The PDK used here is IHP SG13G2 with a modified .lib file: the timing, capacitance and power values were changed, while the .lef, .gds and wire RC files are unchanged. All results below are for the modified .lib, and differ from what the original PDK gives.

<file path="src/rtl/seven_seg_pkg.sv">
// Shared definitions for the seven-segment scan path: segment patterns,
// scan-decoder FSM states and small anode-vector helpers.
package seven_seg_pkg;

  localparam int NUM_DIGITS  = 8;
  localparam int DIGIT_IDX_W = 3;

  // Active-low cathode patterns, bit 6 = CA ... bit 0 = CG
  localparam logic [6:0] SEG_0     = 7'b0000001;
  localparam logic [6:0] SEG_1     = 7'b1001111;
  localparam logic [6:0] SEG_2     = 7'b0010010;
  localparam logic [6:0] SEG_3     = 7'b0000110;
  localparam logic [6:0] SEG_4     = 7'b1001100;
  localparam logic [6:0] SEG_5     = 7'b0100100;
  localparam logic [6:0] SEG_6     = 7'b0100000;
  localparam logic [6:0] SEG_7     = 7'b0001111;
  localparam logic [6:0] SEG_8     = 7'b0000000;
  localparam logic [6:0] SEG_9     = 7'b0000100;
  localparam logic [6:0] SEG_A     = 7'b0001000;
  localparam logic [6:0] SEG_B     = 7'b1100000;
  localparam logic [6:0] SEG_C     = 7'b0110001;
  localparam logic [6:0] SEG_D     = 7'b1000010;
  localparam logic [6:0] SEG_E     = 7'b0110000;
  localparam logic [6:0] SEG_F     = 7'b0111000;
  localparam logic [6:0] SEG_BLANK = 7'b1111111;

  // State codes kept as plain constants so older tools and dumps can match them
  localparam logic [1:0] ST_IDLE    = 2'd0;
  localparam logic [1:0] ST_SETTLE  = 2'd1;
  localparam logic [1:0] ST_HOLD    = 2'd2;
  localparam logic [1:0] ST_CAPTURE = 2'd3;

  typedef enum logic [1:0] {
    IDLE    = ST_IDLE,
    SETTLE  = ST_SETTLE,
    HOLD    = ST_HOLD,
    CAPTURE = ST_CAPTURE
  } scan_state_e;

  function automatic logic [6:0] hex_to_seg(input logic [3:0] hex);
    logic [6:0] seg;
    case (hex)
      4'h0: seg = SEG_0;
      4'h1: seg = SEG_1;
      4'h2: seg = SEG_2;
      4'h3: seg = SEG_3;
      4'h4: seg = SEG_4;
      4'h5: seg = SEG_5;
      4'h6: seg = SEG_6;
      4'h7: seg = SEG_7;
      4'h8: seg = SEG_8;
      4'h9: seg = SEG_9;
      4'hA: seg = SEG_A;
      4'hB: seg = SEG_B;
      4'hC: seg = SEG_C;
      4'hD: seg = SEG_D;
      4'hE: seg = SEG_E;
      default: seg = SEG_F;
    endcase
    return seg;
  endfunction

  // Number of anodes currently driven low
  function automatic logic [3:0] low_count(input logic [7:0] an);
    return 4'($countones(~an));
  endfunction

  function automatic logic is_one_hot_low(input logic [7:0] an);
    return low_count(an) == 4'd1;
  endfunction

  // Position of the low anode; only meaningful for a one-hot-low vector
  function automatic logic [DIGIT_IDX_W-1:0] low_index(input logic [7:0] an);
    logic [DIGIT_IDX_W-1:0] idx;
    idx = '0;
    for (int i = 0; i < NUM_DIGITS; i++) begin
      if (!an[i]) idx = DIGIT_IDX_W'(i);
    end
    return idx;
  endfunction

endpackage

</file>
<file path="src/rtl/seg_pattern_decoder.sv">
// Combinational reverse lookup of an active-low cathode pattern to its hex value.
module seg_pattern_decoder
  import seven_seg_pkg::*;
(
  input  logic [6:0] pattern,
  output logic [3:0] hex,
  output logic       is_blank,
  output logic       is_legal
);

  logic [15:0] match;

  genvar gi;
  generate
    for (gi = 0; gi < 16; gi++) begin : g_match
      assign match[gi] = (pattern == hex_to_seg(4'(gi)));
    end
  endgenerate

  // Encode the match vector; the 16 patterns are distinct so at most one bit is set
  always_comb begin
    hex = 4'd0;
    for (int i = 0; i < 16; i++) begin
      if (match[i]) hex = 4'(i);
    end
  end

  assign is_legal = |match;
  assign is_blank = (pattern == SEG_BLANK);

endmodule

</file>
<file path="src/rtl/seven_segment_scan_decoder.sv">
// Recovers the hex digits shown by a multiplexed seven-segment driver by
// watching its anode strobes and cathodes, one register per digit.
module seven_segment_scan_decoder
  import seven_seg_pkg::*;
#(
  parameter int SETTLE_CYCLES  = 16,
  parameter int TIMEOUT_CYCLES = 1_000_000
) (
  input  logic        CLK100MHZ,
  input  logic        CPU_RESETN,
  input  logic [7:0]  AN,
  input  logic [6:0]  SEG,
  output logic [31:0] digits,
  output logic [7:0]  digit_valid,
  output logic [7:0]  seg_error,
  output logic        ghost_error,
  output logic        update_pulse,
  output logic [2:0]  update_idx
);

  localparam int              WD_W       = $clog2(TIMEOUT_CYCLES + 1);
  localparam logic [7:0]      SETTLE_MAX = 8'(SETTLE_CYCLES);
  localparam logic [WD_W-1:0] WD_MAX     = WD_W'(TIMEOUT_CYCLES);

  logic [7:0]             an_meta_reg, an_sync_reg;
  logic [6:0]             seg_meta_reg, seg_sync_reg;
  logic [7:0]             stable_cnt_reg, stable_cnt_next;
  scan_state_e            state_reg, state_next;
  logic [WD_W-1:0]        wd_cnt_reg;
  logic                   changed, settled, capture, wd_expire, ghost_seen;
  logic [DIGIT_IDX_W-1:0] cap_idx;
  logic [3:0]             dec_hex;
  logic                   dec_blank, dec_legal;
  logic                   ghost_reg, update_pulse_reg;
  logic [DIGIT_IDX_W-1:0] update_idx_reg;
  logic [3:0]             digit_reg   [NUM_DIGITS];
  logic                   valid_reg   [NUM_DIGITS];
  logic                   seg_err_reg [NUM_DIGITS];

  // Two-flop synchronizers for the asynchronous display pins
  always_ff @(posedge CLK100MHZ) begin
    if (!CPU_RESETN) begin
      an_meta_reg  <= '0;
      an_sync_reg  <= '0;
      seg_meta_reg <= '0;
      seg_sync_reg <= '0;
    end else begin
      an_meta_reg  <= AN;
      an_sync_reg  <= an_meta_reg;
      seg_meta_reg <= SEG;
      seg_sync_reg <= seg_meta_reg;
    end
  end

  // The synchronized value changes on the coming edge when the first stage disagrees with it
  assign changed = (an_meta_reg != an_sync_reg) || (seg_meta_reg != seg_sync_reg);

  // Stability count of the synchronized pins: cleared on change, saturating at SETTLE_MAX
  always_comb begin
    stable_cnt_next = stable_cnt_reg;
    if (changed)
      stable_cnt_next = 8'd0;
    else if (stable_cnt_reg != SETTLE_MAX)
      stable_cnt_next = stable_cnt_reg + 8'd1;
  end

  assign settled = (stable_cnt_next == SETTLE_MAX);

  // Register the stability count
  always_ff @(posedge CLK100MHZ) begin
    if (!CPU_RESETN) stable_cnt_reg <= 8'd0;
    else             stable_cnt_reg <= stable_cnt_next;
  end

  // Scan FSM: wait for one strobe to settle, capture once, then hold until anything moves
  always_comb begin
    state_next = state_reg;
    case (state_reg)
      IDLE: begin
        if (is_one_hot_low(an_meta_reg)) state_next = SETTLE;
      end
      SETTLE: begin
        if (changed)      state_next = is_one_hot_low(an_meta_reg) ? SETTLE : IDLE;
        else if (settled) state_next = CAPTURE;
      end
      CAPTURE, HOLD: begin
        if (changed)                 state_next = is_one_hot_low(an_meta_reg) ? SETTLE : IDLE;
        else if (state_reg == CAPTURE) state_next = HOLD;
      end
      default: state_next = IDLE;
    endcase
  end

  // Register the FSM state
  always_ff @(posedge CLK100MHZ) begin
    if (!CPU_RESETN) state_reg <= IDLE;
    else             state_reg <= state_next;
  end

  assign capture    = (state_reg == CAPTURE);
  assign cap_idx    = low_index(an_sync_reg);
  assign ghost_seen = (state_reg == IDLE) && settled && (low_count(an_sync_reg) >= 4'd2);

  seg_pattern_decoder u_decoder (
    .pattern  (seg_sync_reg),
    .hex      (dec_hex),
    .is_blank (dec_blank),
    .is_legal (dec_legal)
  );

  // Watchdog: cycles since the last capture, saturating at the timeout
  always_ff @(posedge CLK100MHZ) begin
    if (!CPU_RESETN)           wd_cnt_reg <= '0;
    else if (capture)          wd_cnt_reg <= '0;
    else if (wd_cnt_reg != WD_MAX) wd_cnt_reg <= wd_cnt_reg + 1'b1;
  end

  // Fires once, on the edge the watchdog reaches the timeout; a capture suppresses it
  assign wd_expire = !capture && (wd_cnt_reg == WD_MAX - 1'b1);

  // Capture strobe, its index and the sticky ghosting flag
  always_ff @(posedge CLK100MHZ) begin
    if (!CPU_RESETN) begin
      update_pulse_reg <= 1'b0;
      update_idx_reg   <= '0;
      ghost_reg        <= 1'b0;
    end else begin
      update_pulse_reg <= capture;
      if (capture)    update_idx_reg <= cap_idx;
      if (ghost_seen) ghost_reg      <= 1'b1;
    end
  end

  genvar gi;
  generate
    for (gi = 0; gi < NUM_DIGITS; gi++) begin : g_digit
      logic digit_hit;
      assign digit_hit = capture && (cap_idx == DIGIT_IDX_W'(gi));

      // Legal pattern loads the value, blank only drops valid, anything else flags an error
      always_ff @(posedge CLK100MHZ) begin
        if (!CPU_RESETN) begin
          digit_reg[gi]   <= 4'd0;
          valid_reg[gi]   <= 1'b0;
          seg_err_reg[gi] <= 1'b0;
        end else if (digit_hit) begin
          if (dec_legal) begin
            digit_reg[gi] <= dec_hex;
            valid_reg[gi] <= 1'b1;
          end else if (dec_blank) begin
            valid_reg[gi] <= 1'b0;
          end else begin
            seg_err_reg[gi] <= 1'b1;
          end
        end else if (wd_expire) begin
          valid_reg[gi] <= 1'b0;
        end
      end

      assign digits[4*gi +: 4] = digit_reg[gi];
      assign digit_valid[gi]   = valid_reg[gi];
      assign seg_error[gi]     = seg_err_reg[gi];
    end
  endgenerate

  assign ghost_error  = ghost_reg;
  assign update_pulse = update_pulse_reg;
  assign update_idx   = update_idx_reg;

endmodule

</file>
<file path="config.mk">
export PLATFORM = ihp-sg13g2
export DESIGN_NAME = seven_segment_scan_decoder
export DESIGN_NICKNAME = d
export VERILOG_FILES = /design/src/rtl/seven_seg_pkg.sv /design/src/rtl/seg_pattern_decoder.sv /design/src/rtl/seven_segment_scan_decoder.sv
export SDC_FILE = /design/constraint.sdc
export NUM_CORES = 1
export LEC_CHECK = 0
export ABC_AREA = 1
export ABC_CLOCK_PERIOD_IN_PS = 4400
export BUFFER_PORTS_ARGS = -buffer_cell sg13g2_buf_4
export CAP_MARGIN = 20
export CORE_MARGIN = 24
export CORE_UTILIZATION = 55
export DETAILED_ROUTE_END_ITERATION = 10
export LIB_FILES = /design/modified/sg13g2_stdcell_typ_1p20V_25C.lib
export MAX_ROUTING_LAYER = Metal4
export PLACE_DENSITY_LB_ADDON = 0.15
export RECOVER_POWER = 25
export SLEW_MARGIN = 20
export SYNTH_ARGS = -nofsm -noshare
export SYNTH_HDL_FRONTEND = slang
export SYNTH_SLANG_ARGS = --single-unit
</file>
<file path="constraint.sdc">
create_clock -name CLK100MHZ -period 4.4 [get_ports CLK100MHZ]
set_input_delay 0.66 -clock CLK100MHZ [delete_from_list [all_inputs] [get_ports CLK100MHZ]]
set_output_delay 0.66 -clock CLK100MHZ [all_outputs]
set_load 0.01 [all_outputs]
</file>
<file path="ihp-sg13g2_excerpts/config.mk">
# From ihp-sg13g2/config.mk (excerpt)
# A value set with ?= is a default, which the design's own settings replace.
export DONT_USE_CELLS += \
sg13g2_lgcp_1 \
sg13g2_sighold \
sg13g2_slgcp_1 \
sg13g2_dfrbp_2
export IO_PLACER_V ?= Metal2
export IO_PLACER_H ?= Metal3
export MIN_ROUTING_LAYER    ?= Metal2
export MAX_ROUTING_LAYER    ?= Metal5
</file>
<file path="ihp-sg13g2_excerpts/tech.lef">
# From ihp-sg13g2/lef/sg13g2_tech.lef (excerpt)
LAYER Metal2
  TYPE ROUTING ;
  DIRECTION VERTICAL ;
  PITCH 0.48 ;
  WIDTH 0.20 ;
END Metal2
LAYER Metal3
  TYPE ROUTING ;
  DIRECTION HORIZONTAL ;
  PITCH 0.42 ;
  WIDTH 0.20 ;
END Metal3
LAYER Metal4
  TYPE ROUTING ;
  DIRECTION VERTICAL ;
  PITCH 0.48 ;
  WIDTH 0.20 ;
END Metal4
LAYER Metal5
  TYPE ROUTING ;
  DIRECTION HORIZONTAL ;
  PITCH 0.42 ;
  WIDTH 0.20 ;
END Metal5
# From ihp-sg13g2/lef/sg13g2_stdcell.lef (excerpt)
SITE CoreSite
  CLASS CORE ;
  SIZE 0.48 BY 3.78 ;
END CoreSite
</file>
<file path="ihp-sg13g2_excerpts/setRC.tcl">
# From ihp-sg13g2/setRC.tcl (excerpt)
# kohm/um and pF/um, for estimates until the routed wires are extracted.
set_layer_rc -layer Metal2 -resistance 2.53519E-03 -capacitance 1.69121E-04
set_layer_rc -layer Metal3 -resistance 1.54329E-03 -capacitance 1.82832E-04
set_layer_rc -layer Metal4 -resistance 6.31424E-04 -capacitance 1.66454E-04
set_layer_rc -layer Metal5 -resistance 6.84051E-04 -capacitance 8.57431E-05
set_wire_rc -signal -resistance 2.07259E-03 -capacitance 1.73072E-04
set_wire_rc -clock -resistance 2.48603E-03 -capacitance 1.44812E-04
</file>
<file path="ihp-sg13g2_excerpts/modified/cells.lib">
/* Modified .lib (not the original IHP SG13G2 values) */
/* An excerpt, not the whole library; the values are the modified ones that the flow read. Cells:
   for some kinds of gate, the type with the most total area after synthesis of the first run. Some
   cells of the worst setup path after synthesis of the first run are included. Delay tables are
   given for some arcs of that path, cut to the rows and columns near its slews and loads. Further
   tables are examples, with their first few index points only. Other cells, attributes and tables
   are omitted. */
/* /design/modified/sg13g2_stdcell_typ_1p20V_25C.lib (modified) */
library (sg13g2_stdcell_typ_1p20V_25C) {
  delay_model : table_lookup;
  capacitive_load_unit (1,pf);
  leakage_power_unit : "1pW";
  time_unit : "1ns";
  voltage_unit : "1V";
  nom_voltage : 1.2;
  power_lut_template (POWER_7x7ds1) {
    variable_1 : input_transition_time;
    variable_2 : total_output_net_capacitance;
  }
  lu_table_template (TIMING_DELAY_7x7ds1) {
    variable_1 : input_net_transition;
    variable_2 : total_output_net_capacitance;
  }
  power_lut_template (passive_POWER_7x1ds1) {
    variable_1 : input_transition_time;
  }
  cell (sg13g2_a21oi_1) {
    area : 9.072;
    cell_leakage_power : 251.849;
    pin (Y) {
      direction : "output";
      function : "!((A1*A2)+B1)";
      max_capacitance : 0.3;
      timing () {
        related_pin : "A2";
        timing_sense : negative_unate;
        timing_type : combinational;
        cell_rise (TIMING_DELAY_7x7ds1) {
          index_1 ("0.0186, 0.0966");
          index_2 ("0.001, 0.0234");
          values ( \
            "0.0604401, 0.205096", \
            "0.091437, 0.241601" \
          );
        }
      }
    }
    pin (A1) {
      direction : "input";
      capacitance : 0.0030742;
    }
    pin (A2) {
      direction : "input";
      capacitance : 0.00311048;
    }
    pin (B1) {
      direction : "input";
      capacitance : 0.00293586;
    }
  }
  cell (sg13g2_and2_1) {
    area : 9.072;
    cell_leakage_power : 287.605;
    pin (X) {
      direction : "output";
      function : "(A*B)";
      max_capacitance : 0.3;
      timing () {
        related_pin : "A";
        timing_sense : positive_unate;
        timing_type : combinational;
        cell_rise (TIMING_DELAY_7x7ds1) {
          index_1 ("0.0186, 0.0966");
          index_2 ("0.001, 0.0234");
          values ( \
            "0.0934795, 0.190466", \
            "0.138867, 0.237225" \
          );
        }
      }
    }
    pin (A) {
      direction : "input";
      capacitance : 0.0021866;
    }
    pin (B) {
      direction : "input";
      capacitance : 0.00218106;
    }
  }
  cell (sg13g2_buf_4) {
    area : 14.5152;
    pin (X) {
      direction : "output";
      function : "A";
      max_capacitance : 1.2;
      timing () {
        related_pin : "A";
        timing_sense : positive_unate;
        timing_type : combinational;
        cell_rise (TIMING_DELAY_7x7ds1) {
          index_1 ("0.0186, 0.0966, 0.174");
          index_2 ("0.001, 0.0936, 0.156");
          values ( \
            "0.0857439, 0.177231, 0.230498", \
            "0.1362, 0.229118, 0.282108", \
            "0.171903, 0.267814, 0.320599" \
          );
        }
      }
    }
    pin (A) {
      direction : "input";
      capacitance : 0.00325789;
    }
  }
  cell (sg13g2_buf_8) {
    area : 23.5872;
    cell_leakage_power : 1537.77;
    pin (X) {
      direction : "output";
      function : "A";
      max_capacitance : 2.4;
    }
    pin (A) {
      direction : "input";
      capacitance : 0.00753789;
    }
  }
  cell (sg13g2_dfrbpq_1) {
    area : 48.9888;
    cell_leakage_power : 786.195;
    pin (Q) {
      direction : "output";
      function : "IQ";
      max_capacitance : 0.3;
      timing () {
        related_pin : "CLK";
        timing_sense : non_unate;
        timing_type : rising_edge;
        cell_rise (TIMING_DELAY_7x7ds1) {
          index_1 ("0.0186, 0.0966");
          index_2 ("0.001, 0.0234");
          values ( \
            "0.254789, 0.361136", \
            "0.316029, 0.423314" \
          );
        }
      }
    }
    pin (CLK) {
      direction : "input";
      capacitance : 0.00274198;
      internal_power () {
        rise_power (passive_POWER_7x1ds1) {
          index_1 ("0.0186, 0.0966");
          values ( \
            "0.0114887, 0.0110869" \
          );
        }
      }
    }
    pin (D) {
      direction : "input";
      capacitance : 0.00140542;
    }
    pin (RESET_B) {
      direction : "input";
      capacitance : 0.00503579;
    }
    ff (IQ,IQN) {
      clear : "RESET_B'";
      clocked_on : "CLK";
      next_state : "D";
    }
  }
  cell (sg13g2_inv_1) {
    area : 5.4432;
    cell_leakage_power : 158.768;
    pin (Y) {
      direction : "output";
      function : "!(A)";
      max_capacitance : 0.3;
      timing () {
        related_pin : "A";
        timing_sense : negative_unate;
        timing_type : combinational;
        cell_fall (TIMING_DELAY_7x7ds1) {
          index_1 ("0.0186, 0.0966");
          index_2 ("0.001, 0.0234, 0.039, 0.0648");
          values ( \
            "0.0250536, 0.0909067, 0.134326, 0.206043", \
            "0.0500021, 0.148491, 0.195907, 0.269212" \
          );
        }
      }
    }
    pin (A) {
      direction : "input";
      capacitance : 0.00255203;
    }
  }
  cell (sg13g2_nand2_1) {
    area : 7.2576;
    cell_leakage_power : 147.867;
    pin (Y) {
      direction : "output";
      function : "!(A*B)";
      max_capacitance : 0.3;
      internal_power () {
        related_pin : "B";
        rise_power (POWER_7x7ds1) {
          index_1 ("0.0186, 0.0966");
          index_2 ("0.001, 0.0234");
          values ( \
            "0.00172634, 0.00185691", \
            "0.00159133, 0.00173643" \
          );
        }
      }
    }
    pin (A) {
      direction : "input";
      capacitance : 0.00354969;
    }
    pin (B) {
      direction : "input";
      capacitance : 0.00366309;
    }
  }
  cell (sg13g2_nand3_1) {
    area : 9.072;
    pin (Y) {
      direction : "output";
      function : "!(A*B*C)";
      max_capacitance : 0.3;
      timing () {
        related_pin : "A";
        timing_sense : negative_unate;
        timing_type : combinational;
        cell_fall (TIMING_DELAY_7x7ds1) {
          index_1 ("0.0186, 0.0966, 0.174, 0.3294");
          index_2 ("0.001, 0.0234");
          values ( \
            "0.0531548, 0.218094", \
            "0.0839989, 0.262668", \
            "0.103616, 0.305318", \
            "0.130857, 0.37656" \
          );
        }
      }
    }
    pin (A) {
      direction : "input";
      capacitance : 0.00354212;
    }
    pin (B) {
      direction : "input";
      capacitance : 0.00370167;
    }
    pin (C) {
      direction : "input";
      capacitance : 0.00366438;
    }
  }
  cell (sg13g2_nor2_1) {
    area : 7.2576;
    cell_leakage_power : 120.239;
    pin (Y) {
      direction : "output";
      function : "!(A+B)";
      max_capacitance : 0.3;
      internal_power () {
        related_pin : "B";
        rise_power (POWER_7x7ds1) {
          index_1 ("0.0186, 0.0966");
          index_2 ("0.001, 0.0234, 0.039");
          values ( \
            "0.00193233, 0.00229375, 0.00229592", \
            "0.00186016, 0.00207464, 0.00210536" \
          );
        }
      }
    }
    pin (A) {
      direction : "input";
      capacitance : 0.00258458;
    }
    pin (B) {
      direction : "input";
      capacitance : 0.0024812;
    }
  }
  cell (sg13g2_nor3_2) {
    area : 16.3296;
    pin (Y) {
      direction : "output";
      function : "!(A+B+C)";
      max_capacitance : 0.6;
      timing () {
        related_pin : "B";
        timing_sense : negative_unate;
        timing_type : combinational;
        cell_rise (TIMING_DELAY_7x7ds1) {
          index_1 ("0.0186, 0.0966, 0.174, 0.3294");
          index_2 ("0.001, 0.0468, 0.078");
          values ( \
            "0.0659915, 0.274783, 0.414778", \
            "0.0910285, 0.304458, 0.445006", \
            "0.105881, 0.331168, 0.471985", \
            "0.124253, 0.38217, 0.526431" \
          );
        }
      }
    }
    pin (A) {
      direction : "input";
      capacitance : 0.00489574;
    }
    pin (B) {
      direction : "input";
      capacitance : 0.00488903;
    }
    pin (C) {
      direction : "input";
      capacitance : 0.00473607;
    }
  }
  cell (sg13g2_o21ai_1) {
    area : 9.072;
    cell_leakage_power : 229.218;
    pin (Y) {
      direction : "output";
      function : "!((A1+A2)*B1)";
      max_capacitance : 0.3;
      timing () {
        related_pin : "A1";
        timing_sense : negative_unate;
        timing_type : combinational;
        cell_rise (TIMING_DELAY_7x7ds1) {
          index_1 ("0.0186, 0.0966");
          index_2 ("0.001, 0.0234");
          values ( \
            "0.0882308, 0.295188", \
            "0.12586, 0.337962" \
          );
        }
      }
    }
    pin (A1) {
      direction : "input";
      capacitance : 0.00337155;
    }
    pin (A2) {
      direction : "input";
      capacitance : 0.0033406;
    }
    pin (B1) {
      direction : "input";
      capacitance : 0.00320963;
    }
  }
  cell (sg13g2_tiehi) {
    area : 7.2576;
    cell_leakage_power : 106.842;
    pin (L_HI) {
      direction : "output";
      function : "1";
    }
  }
  cell (sg13g2_xnor2_1) {
    area : 14.5152;
    cell_leakage_power : 303.837;
    pin (Y) {
      direction : "output";
      function : "!(A^B)";
      max_capacitance : 0.3;
      timing () {
        related_pin : "A";
        timing_sense : non_unate;
        timing_type : combinational;
        cell_rise (TIMING_DELAY_7x7ds1) {
          index_1 ("0.0186, 0.0966");
          index_2 ("0.001, 0.0234, 0.039");
          values ( \
            "0.0886656, 0.303856, 0.450446", \
            "0.133559, 0.35629, 0.503473" \
          );
        }
      }
    }
    pin (A) {
      direction : "input";
      capacitance : 0.00466609;
    }
    pin (B) {
      direction : "input";
      capacitance : 0.0042233;
    }
  }
}
</file>
# results with the modified .lib
== The excerpt's cells in the synthesized netlist of the first run ==
Instances and area
  dfrbpq_1: number 113, area 5535.7 um^2
  nor2_1: number 153, area 1110.4 um^2
  nand2_1: number 125, area 907.2 um^2
  inv_1: number 75, area 408.2 um^2
  nor3_2: number 22, area 359.3 um^2
  a21oi_1: number 20, area 181.4 um^2
  buf_8: number 5, area 117.9 um^2
  nand3_1: number 8, area 72.6 um^2
  buf_4: number 3, area 43.5 um^2
  o21ai_1: number 2, area 18.1 um^2
  xnor2_1: number 1, area 14.5 um^2
  and2_1: number 1, area 9.1 um^2
  tiehi: number 1, area 7.3 um^2
  other types (18): number 176, area 1759.9 um^2
  total: number 705, area 10545.2 um^2

== Cell delays on the worst setup path before layout of the first run ==
No wires, ideal clock.
Launch
  path kind: input-to-reg
  input arrival: 0.6600 ns
Arc by arc
  buf_4: pins A -> X, edge in and out rise -> rise, input transition 0.0000 ns, fanout 10, load 0.0315 pF, cell delay 0.1038 ns, arrival at the output 0.7638 ns
  inv_1: pins A -> Y, edge in and out rise -> fall, input transition 0.0575 ns, fanout 8, load 0.0346 pF, cell delay 0.1522 ns, arrival at the output 0.9159 ns
  nor2_1: pins A -> Y, edge in and out fall -> rise, input transition 0.1432 ns, fanout 4, load 0.0126 pF, cell delay 0.1525 ns, arrival at the output 1.0685 ns
  nand3_1: pins A -> Y, edge in and out rise -> fall, input transition 0.1332 ns, fanout 1, load 0.0049 pF, cell delay 0.1262 ns, arrival at the output 1.1947 ns
  nor3_2: pins B -> Y, edge in and out fall -> rise, input transition 0.1007 ns, fanout 8, load 0.0202 pF, cell delay 0.1816 ns, arrival at the output 1.3762 ns
  nor3_1: pins C -> Y, edge in and out rise -> fall, input transition 0.1784 ns, fanout 1, load 0.0031 pF, cell delay 0.0704 ns, arrival at the output 1.4466 ns
  a21oi_1: pins A2 -> Y, edge in and out fall -> rise, input transition 0.0489 ns, fanout 1, load 0.0026 pF, cell delay 0.0830 ns, arrival at the output 1.5295 ns
  inv_1: pins A -> Y, edge in and out rise -> fall, input transition 0.0645 ns, fanout 1, load 0.0014 pF, cell delay 0.0413 ns, arrival at the output 1.5709 ns
End of the path
  arrival: 1.5709 ns
  required time: 4.2049 ns
  path slack: 2.6340 ns

# results with the modified .lib
==> impl_results.md, run 1 <==
* Core ar. at 0.01829 mm2
* Setup TNS at 0 ns
* Pwr Density at 197.7 mW/mm2
* Area Growth Syn to Fin at 24.67%
* DRC Markers at 0
* CTS clk-pin slew, worst paths at 0.04 ns
* Maximum vdd drop at 3.886 mV
* Library cells used by synthesis at 31
* Worst Path Required at 4.71 ns
* Final setup skew at 0.01180 ns
* Vias at 4906
* TritonCTS Buffers at 49
* Critical R2R Launch: seg_sync_reg[4]
* Non-Filler Instances at 946
* Syn. warnings at 1
* Dominant synthesized flop cell: dfrbpq_1
* Minimum clock period after layout at 2.361 ns
* Post-CTS Resized at 0
* Critical Path End Type: flop
* Port Buffers at 69
* Number of H-tree levels at 5
* HP Class: input port to flop
* Worst Setup SP: seg_sync_reg[4]
* Placed Cells at 882
* FP Rows at 35
* Tot GR Track Use at 0.1050
* Drt pass-1 iters at 4
* TritonCTS clock tree: built
* Initial core utilization at 0.5766
* Routed WL per cell at 20.28 um
* R2R setup slack at 2.04 ns
* Final GP Congestion at 0.6506
* ANT cells at 0
* Clk sink count at 113
* Total Wirelength at 19.19 mm
* RSZ-0062 raised after global routing: no
* Worst-skew pair later-pin latency at 0.51 ns
* Tap Cells at 0
* CTS Hold Buffers Added at 0
* RR Endpoint: seg_err_reg[0][3]
* Outcome: finished, violations left
* Die area at 0.03477 mm2
* DR iter-0 viols at 274
* FF-to-FF path depth at 10
* Setup-failing EPs final at 0
* Die X at 186.5 um
* Max reg flops at 32
* Syn avg cell area at 14.96 um2
* First-pass GRT wire length at 30.74 mm
* Slew Limit Headroom at 0.7015
* Net count, final at 950
* Max-fanout violation count at 1
* Post-synthesis register bit count at 113
* Sequential-to-total area share from yosys stat at 0.5250
* Least-Margin Pin Slew at 0.7483 ns
* Hpwl dp at 14.47 mm
* I/O pin total at 70
* Fraction of layout cells with a size suffix above 1 at 0.1956
* Initial antenna violation count at 0
* Vias/cell at 5.186
* Largest net degree at the start of global routing at 17
* Die Y at 186.5 um
* Final Cycle Share at 0.5367
* Failing checks: fanout limit
* Critical Path Sink: seg_err_reg[0][3]
* Syn Inst Count at 705
* LEAKAGE at 704.7 nW
* Crit Path Max Fanout at 8
* Setup crit start kind: flop
* ANT nets after route at 0
* Max Clk Rate at 423.5 MHz
* Max-cap viol count at 0
* Root Driver: buf_4
* Fillers at 915
* Hold Violations, Final at 0
* Clock Path Buffers at 3
* Max-slew violations at 0
* Grt ovf at 0
* Post-CTS Repair Setup Buffers at 0
* Mapped Area at 0.01055 mm2
* Worst Setup Path Type: flop to flop
* Crit path arrival time at 2.67 ns
* Vias in the first global route at 5154
## cell families (layout without fill, tap and decap cells)
kind of cell / count (synthesis) / count (layout) / share of synthesized area
and+or+nand+nor: 443 / 443 / 0.3625
DFF: 113 / 113 / 0.5250
buffers and inverters: 112 / 241 / 0.07605
AOI/OAI and AO/OA: 35 / 35 / 0.03440
other: 1 / 113 / 0.0006882
xor gates and xnor gates: 1 / 1 / 0.001376
## layer usage
metal / wire, um / share of wire / vias to the layer above / track usage
Metal5: 0 / 0 / - / -
Metal1: - / - / 2653 / -
Metal2: 9965 / 0.52 / 2146 / 0.1870
Metal3: 8585 / 0.45 / 107 / 0.1219
Metal4: 638 / 0.033 / 0 / 0.001432
## cells in the final DEF (no fill, tap or decap), types with 15 or more instances in the layout
cell      count
tiehi       113
nor2_1      153
nor2b_1      38
buf_8        16
a21oi_1      21
nor3_1       46
inv_1        91
nor2_2       15
dfrbpq_1    113
nor3_2       22
buf_1        15
nand2_1     125
buf_4       101
## report_power, final
group	switching [W]	internal, W
clock network	0.000322	0.000725
registers	0.00000858	0.00146
logic	0.0000578	0.0000287
## cell usage after synthesis, types with 3 or more instances
master | number | area, um2
a21o_1 | 8 | 101.6
a21oi_1 | 20 | 181.4
a22oi_1 | 3 | 32.55
buf_1 | 8 | 58.06
buf_4 | 3 | 43.55
buf_8 | 5 | 117.9
dfrbpq_1 | 113 | 5536
inv_1 | 75 | 408.2
inv_2 | 14 | 101.6
inv_4 | 5 | 54.43
nand2_1 | 125 | 907.2
nand2_2 | 6 | 65.32
nand3_1 | 8 | 72.58
nand4_1 | 7 | 76.20
nor2_1 | 153 | 1110
nor2_2 | 15 | 163.3
nor2b_1 | 38 | 344.7
nor3_1 | 46 | 417.3
nor3_2 | 22 | 359.3
nor4_1 | 11 | 119.8
nor4_2 | 5 | 108.9
## worst max-delay path, stage by stage, from the launching register on
cell	delay [ns]
dfrbpq_1	0.50
nor3_2	0.13
inv_4	0.06
nor3_2	0.04
nor2_1	0.11
nand3_1	0.42
nor2_2	0.14
buf_1	0.28
inv_2	0.08
nor3_2	0.23
a21o_1	0.19
## area by class of cell
| class | instances | area, um2 | area share |
|---|---|---|---|
| clock buffer | 49 | 856.4 | 0.06514 |
| inverter | 94 | 562.5 | 0.04278 |
| sequential | 113 | 5536 | 0.4211 |
| timing repair buffer | 83 | 1096 | 0.08336 |
| clock inverter | 15 | 81.65 | 0.006210 |
| tie | 113 | 820.1 | 0.06238 |
| multi-input combinational | 479 | 4195 | 0.3191 |
## metrics by stage
step | worst slack [ns] | power, W | instance area [um2] | utilization | hold WS (ns)
final | 2.039 | 0.002599 | 13150 | 0.7188 | 0.3310
after global placement | 2.232 | 0.001564 | 12220 | 0.6684 | 0.4204
after detailed placement | 2.103 | 0.001567 | 12220 | 0.6684 | 0.4243
after CTS | 2.057 | 0.002608 | 13160 | 0.7196 | 0.3173
after global routing | 1.784 | 0.002680 | 13150 | 0.7188 | 0.2910
after floorplan | 2.634 | 0.001550 | 11360 | - | 0.4003
## worst min path at each step
stage | cells after the start | slack (ns) | start | end
floorplan | 2 | 0.40 | seg_meta_reg[0] | seg_sync_reg[0]
global placement | 2 | 0.42 | seg_meta_reg[1] | seg_sync_reg[1]
detailed placement | 2 | 0.42 | seg_meta_reg[4] | seg_sync_reg[4]
CTS | 2 | 0.32 | AN[4] | an_meta_reg[4]
global route | 2 | 0.29 | SEG[3] | seg_meta_reg[3]
finish | 2 | 0.33 | AN[4] | an_meta_reg[4]
No activity file was read; power rests on OpenSTA's default activity.
==> run 2: changes to the inputs <==
--- a/config.mk
+++ b/config.mk
@@ -6,7 +6,7 @@
 export NUM_CORES = 1
 export LEC_CHECK = 0
 export ABC_AREA = 1
-export ABC_CLOCK_PERIOD_IN_PS = 4400
+export ABC_CLOCK_PERIOD_IN_PS = 2400
 export BUFFER_PORTS_ARGS = -buffer_cell sg13g2_buf_4
 export CAP_MARGIN = 20
 export CORE_MARGIN = 24
==> constraint.sdc (replaced) <==
create_clock -name CLK100MHZ -period 2.4 [get_ports CLK100MHZ]
set_input_delay 0.36 -clock CLK100MHZ [delete_from_list [all_inputs] [get_ports CLK100MHZ]]
set_output_delay 0.36 -clock CLK100MHZ [all_outputs]
set_load 0.01 [all_outputs]
# results with the modified .lib
==> run 2 against run 1 <==
Combinational power is 85% higher; first-iteration DRC count increased by 19%; fmax grew 11%; final area barely moved; die area stayed put; critical path depth grew 1; wire length shrank 0.28%; count of clock-buffer cells in the layout is the same; the run still ends with fanout limit unresolved; highest routed layer unchanged; non-clock buffer count rose by 1; via count up 1.9%; global-route usage hardly changed; critical endpoint is now digit_reg[1][3].
==> impl_results.md, run 2 (synthesis results as in run 1) <==
* Outcome: finished, violations left
* Failing checks: fanout limit
* Commonest non-fill, non-tap cell in the layout: nor2_1
* Slew Limit Headroom at 0.7004
* Drt pass-1 iters at 7
* Die area at 0.03477 mm2
* Fillers at 881
* ANT cells at 0
* TritonCTS Buffers at 49
* Crit Path Max Fanout at 8
* TritonCTS clock tree: built
* Die Y at 186.5 um
* Most frequent cells in the layout: 153 x nor2_1, 125 x nand2_1, 113 x dfrbpq_1, 113 x tiehi, 93 x buf_4
* Routed WL per cell at 20.21 um
* Worst Path Required at 2.72 ns
* Critical Path End Type: flop
* Maximum vdd drop at 3.216 mV
* DRC Markers at 0
* Worst-path cell chain: inv_1, nor4_2, nand2_1, nand2_1, nor3_1, nand3_1, nor2_2, buf_1, nor3_2, nor2b_1, nand2b_1
* Area post-placement at 0.01222 mm2
* Pwr Density at 360.8 mW/mm2
* HP Class: input port to flop
* RSZ-0062 raised after global routing: no
* Clock Path Buffers at 3
* Final Cycle Share at 0.8854
* Area of the multi-input gates at 0.004200 mm2
* Final setup skew at 0.01900 ns
* Minimum clock period after layout at 2.125 ns
* Total Wirelength at 19.14 mm
* I/O pin total at 70
* CP max stage cell: dfrbpq_1
* Setup-failing EPs final at 0
* Max-cap viol count at 0
* Hold Path Depth at 2
* Max Clk Rate at 470.6 MHz
* Initial core utilization at 0.5766
* Hpwl dp at 14.71 mm
* Port Buffers at 69
* Core ar. at 0.01829 mm2
* Largest net degree at the start of global routing at 17
* Max-fanout violation count at 1
* R2R setup slack at 0.28 ns
* Root Driver: buf_4
* Clk sink count at 113
* Number of H-tree levels at 5
* Vias at 4997
* Hold endpoint: seg_meta_reg[3]
* Hold Violations, Final at 0
* Final Instance Area at 0.01315 mm2
* Fraction of layout cells with a size suffix above 1 at 0.1880
* First-pass GRT wire length at 30.87 mm
* Hold Slack at 0.03967 ns
* Die X at 186.5 um
* Area Growth Syn to Fin at 24.74%
* Initial antenna violation count at 0
* Net count, final at 951
* Worst path max stage delay at 0.40 ns
* Worst Setup SP: seg_sync_reg[0]
* Final GP Congestion at 0.6466
* DR iter-0 viols at 326
* Vias in the first global route at 5119
* Reg area at 0.005536 mm2
* Max reg flops at 32
* Hold Path Origin: SEG[3]
* Worst-skew pair later-pin latency at 0.51 ns
* Crit path arrival time at 2.44 ns
* ANT nets after route at 0
* Critical R2R Launch: seg_sync_reg[0]
* Least-Margin Pin Slew at 0.7512 ns
* Most frequent CP cell: nand2_1
* Grt ovf at 0
* RR Endpoint: digit_reg[1][3]
* LEAKAGE at 714.6 nW
* Vias/cell at 5.277
* Setup TNS at 0 ns
* Tot GR Track Use at 0.1051
* CTS clk-pin slew, worst paths at 0.04 ns
* Setup crit start kind: flop
* FF-to-FF path depth at 11
* Max-slew violations at 0
* Worst Setup Path Type: flop to flop
* FP Rows at 35
* Tap Cells at 0
run 2: cell count changes in the layout (fill, tap and decap cells not counted):
cell and change:
a21oi_1 -1, a21oi_2 +1, buf_1 +2, buf_4 -8, dlygate4sd2_1 +6, dlygate4sd3_1 +1
run 2: final cells by class:
class / instances / area share
sequential: 113 / 0.4208
multi-input combinational: 479 / 0.3193
timing repair buffer: 84 / 0.08345
clock buffer: 49 / 0.06510
tie: 113 / 0.06234
inverter: 94 / 0.04276
clock inverter: 15 / 0.006207
run 2: per-layer routing:
layer | track usage | wire, um
Metal2 | 0.1921 | 9901
Metal3 | 0.1185 | 8520
Metal4 | 0.0007813 | 714
Metal5 | - | 0
run 2: critical path: cells and delay by family (launching register included):
kind,cells,cell delay (ns)
and+or+nand+nor,9,1.18
DFF,1,0.40
buffers and inverters,2,0.35
run 2: how the worst max path moves through the flow:
stage | endpoint | cells past startpoint
floorplan | seg_err_reg[0][0] | 11
CTS | digit_reg[1][3] | 11
finish | digit_reg[1][3] | 11
global placement | digit_reg[1][15] | 11
detailed placement | digit_reg[1][13] | 12
global route | digit_reg[0][13] | 12
run 2: power breakdown:
part           total [W]  internal [W]  switching (W)
logic           0.000160     0.0000542       0.000106
registers        0.00269       0.00267      0.0000157
clock network    0.00190       0.00133       0.000571
run 2: metrics by stage:
step	setup WS, ns	std cells	utilization	total power, W
after floorplan	0.7425	817	-	0.002841
after global placement	0.4375	882	0.6684	0.002868
after detailed placement	0.3299	882	0.6684	0.002873
after CTS	0.2711	946	0.7196	0.004757
after global routing	0.07885	947	0.7192	0.004891
final	0.2750	947	0.7192	0.004747
run 2: repair_timing:
action,CTS,global route
setup buffers,0,0
hold buffers,0,1
resized for setup,0,0
hold endpoints to repair,0,1
==> run 3: changes to the inputs <==
==> constraint.sdc (replaced) <==
create_clock -name CLK100MHZ -period 2.4 [get_ports CLK100MHZ]
set_input_delay 0.24 -clock CLK100MHZ [delete_from_list [all_inputs] [get_ports CLK100MHZ]]
set_output_delay 0.24 -clock CLK100MHZ [all_outputs]
set_load 0.01 [all_outputs]
# results with the modified .lib
==> run 3 against run 2 <==
The run still ends with fanout limit unresolved; worst hold slack better by 0.34 ns; global-route usage grew 0.37 points; clock skew fell by 0.0094 ns; critical path depth decreased by 1; largest power group unchanged.
==> impl_results.md, run 3 (synthesis results as in run 1) <==
* Die area at 0.03477 mm2
* R2R setup slack at 0.25 ns
* DR iter-0 viols at 196
* Minimum clock period after layout at 2.154 ns
* Setup TNS at 0 ns
* Largest net degree at the start of global routing at 17
* Max-cap viol count at 0
* Setup-failing EPs final at 0
* Fraction of layout cells with a size suffix above 1 at 0.1630
* Hold Violations, Final at 0
* Maximum vdd drop at 6.929 mV
* Most frequent cells in the layout: 153 x nor2_1, 125 x nand2_1, 113 x dfrbpq_1, 113 x tiehi, 90 x inv_1
* Hold Path Origin: AN[6]
* Least-Margin Pin Slew at 0.7556 ns
* DRC Markers at 0
* First-pass GRT wire length at 32.03 mm
* ANT cells at 0
* TritonCTS clock tree: built
* Clk sink count at 113
* Slew Limit Headroom at 0.6987
* Non-Filler Instances at 963
* Clock Path Buffers at 3
* Routed WL per cell at 20.18 um
* Final GP Congestion at 0.6514
* Die X at 186.5 um
* Drt pass-1 iters at 4
* RSZ-0062 raised after global routing: no
* HP Class: input port to flop
* Critical Path End Type: flop
* Grt ovf at 0
* Max reg flops at 32
* Final setup skew at 0.009610 ns
* Total Wirelength at 19.43 mm
* Tot GR Track Use at 0.1088
* Vias/cell at 5.186
* I/O pin total at 70
* Worst Setup Path Type: flop to flop
* CTS clk-pin slew, worst paths at 0.04 ns
* Root Driver: buf_4
* FF-to-FF path depth at 10
* Crit Path Max Fanout at 8
* Failing checks: fanout limit
* Max Clk Rate at 464.2 MHz
* Placed Cells at 883
* Max-fanout violation count at 1
* Core ar. at 0.01829 mm2
* Crit path arrival time at 2.47 ns
* TritonCTS Buffers at 49
* Initial core utilization at 0.5766
* RR Endpoint: digit_reg[1][3]
* Commonest non-fill, non-tap cell in the layout: nor2_1
* Pwr Density at 357.6 mW/mm2
* Number of H-tree levels at 5
* Setup crit start kind: flop
* Critical Path Sink: digit_reg[1][3]
* Net count, final at 967
* Port Buffers at 69
* Die Y at 186.5 um
* Initial antenna violation count at 0
* LEAKAGE at 700.4 nW
* Vias at 4994
* Worst Path Required at 2.71 ns
* Area Growth Syn to Fin at 26.39%
* Max-slew violations at 0
* ANT nets after route at 0
* Vias in the first global route at 5199
* Critical R2R Launch: seg_sync_reg[6]
* Worst-skew pair later-pin latency at 0.51 ns
* Final Cycle Share at 0.8976
* Worst Setup SP: seg_sync_reg[6]
* Final Total Pwr at 0.004766 W
* Outcome: finished, violations left
* Hpwl dp at 14.87 mm
* FP Rows at 35
* Tap Cells at 0
## run 3: critical path: stages, from the launching register on
cell and delay, ns:
dfrbpq_1 0.43, nor3_2 0.22, inv_4 0.09, nor4_2 0.16, a21oi_1 0.12, nand3_1 0.10, nor2_2 0.05, buf_1 0.22
nor3_2 0.27, nor2b_1 0.20, nand2b_1 0.11
## run 3: how the worst min path moves through the flow
stage	end	slack [ns]	cells after the start
6_report	an_meta_reg[6]	0.38	3
5_1_grt	seg_meta_reg[2]	0.35	3
4_1_cts	an_meta_reg[4]	0.36	3
3_5_place_dp	seg_sync_reg[6]	0.42	2
3_3_place_gp	seg_sync_reg[1]	0.42	2
2_1_floorplan	an_meta_reg[0]	0.36	1
## run 3: timing repair
item,4_1_cts,5_1_grt
hold buffers,16,0
resized for setup,0,0
endpoints found under the hold margin,16,0
setup endpoints to repair,0,0
setup buffers,0,0
## run 3: area by class of cell
cell class | count | area, um2
fillers | 853 | 4961
inverters | 94 | 564.3
repair buffers | 100 | 1270
clock inverters | 15 | 81.65
flip-flops and latches | 113 | 5536
clock buffers | 49 | 856.4
tie cells | 113 | 820.1
multi-input cells | 479 | 4200
## run 3: report_power, final
part           internal [W]  switching [W]
registers           0.00267      0.0000159
logic             0.0000722       0.000110
clock network       0.00133       0.000569
total               0.00407       0.000695
## run 3: metal layers
metal | GRT usage | vias to the layer above | wire, um
Metal5 | - | - | 0
Metal4 | 0.001432 | 0 | 497
Metal3 | 0.1209 | 102 | 8486
Metal2 | 0.2007 | 2196 | 10450
Metal1 | - | 2696 | -
## run 3: stage by stage
| step | hold WS [ns] | setup WS, ns | instance area, um2 | util |
|---|---|---|---|---|
| 2_1_floorplan | 0.3553 | 0.7425 | 11360 | - |
| 3_3_place_gp | 0.4245 | 0.4476 | 12230 | 0.6688 |
| 3_5_place_dp | 0.4192 | 0.3382 | 12230 | 0.6688 |
| 4_1_cts | 0.3616 | 0.2735 | 13430 | 0.7343 |
| 5_1_grt | 0.3523 | 0.06595 | 13330 | 0.7288 |
| 6_report | 0.3767 | 0.2457 | 13330 | 0.7288 |
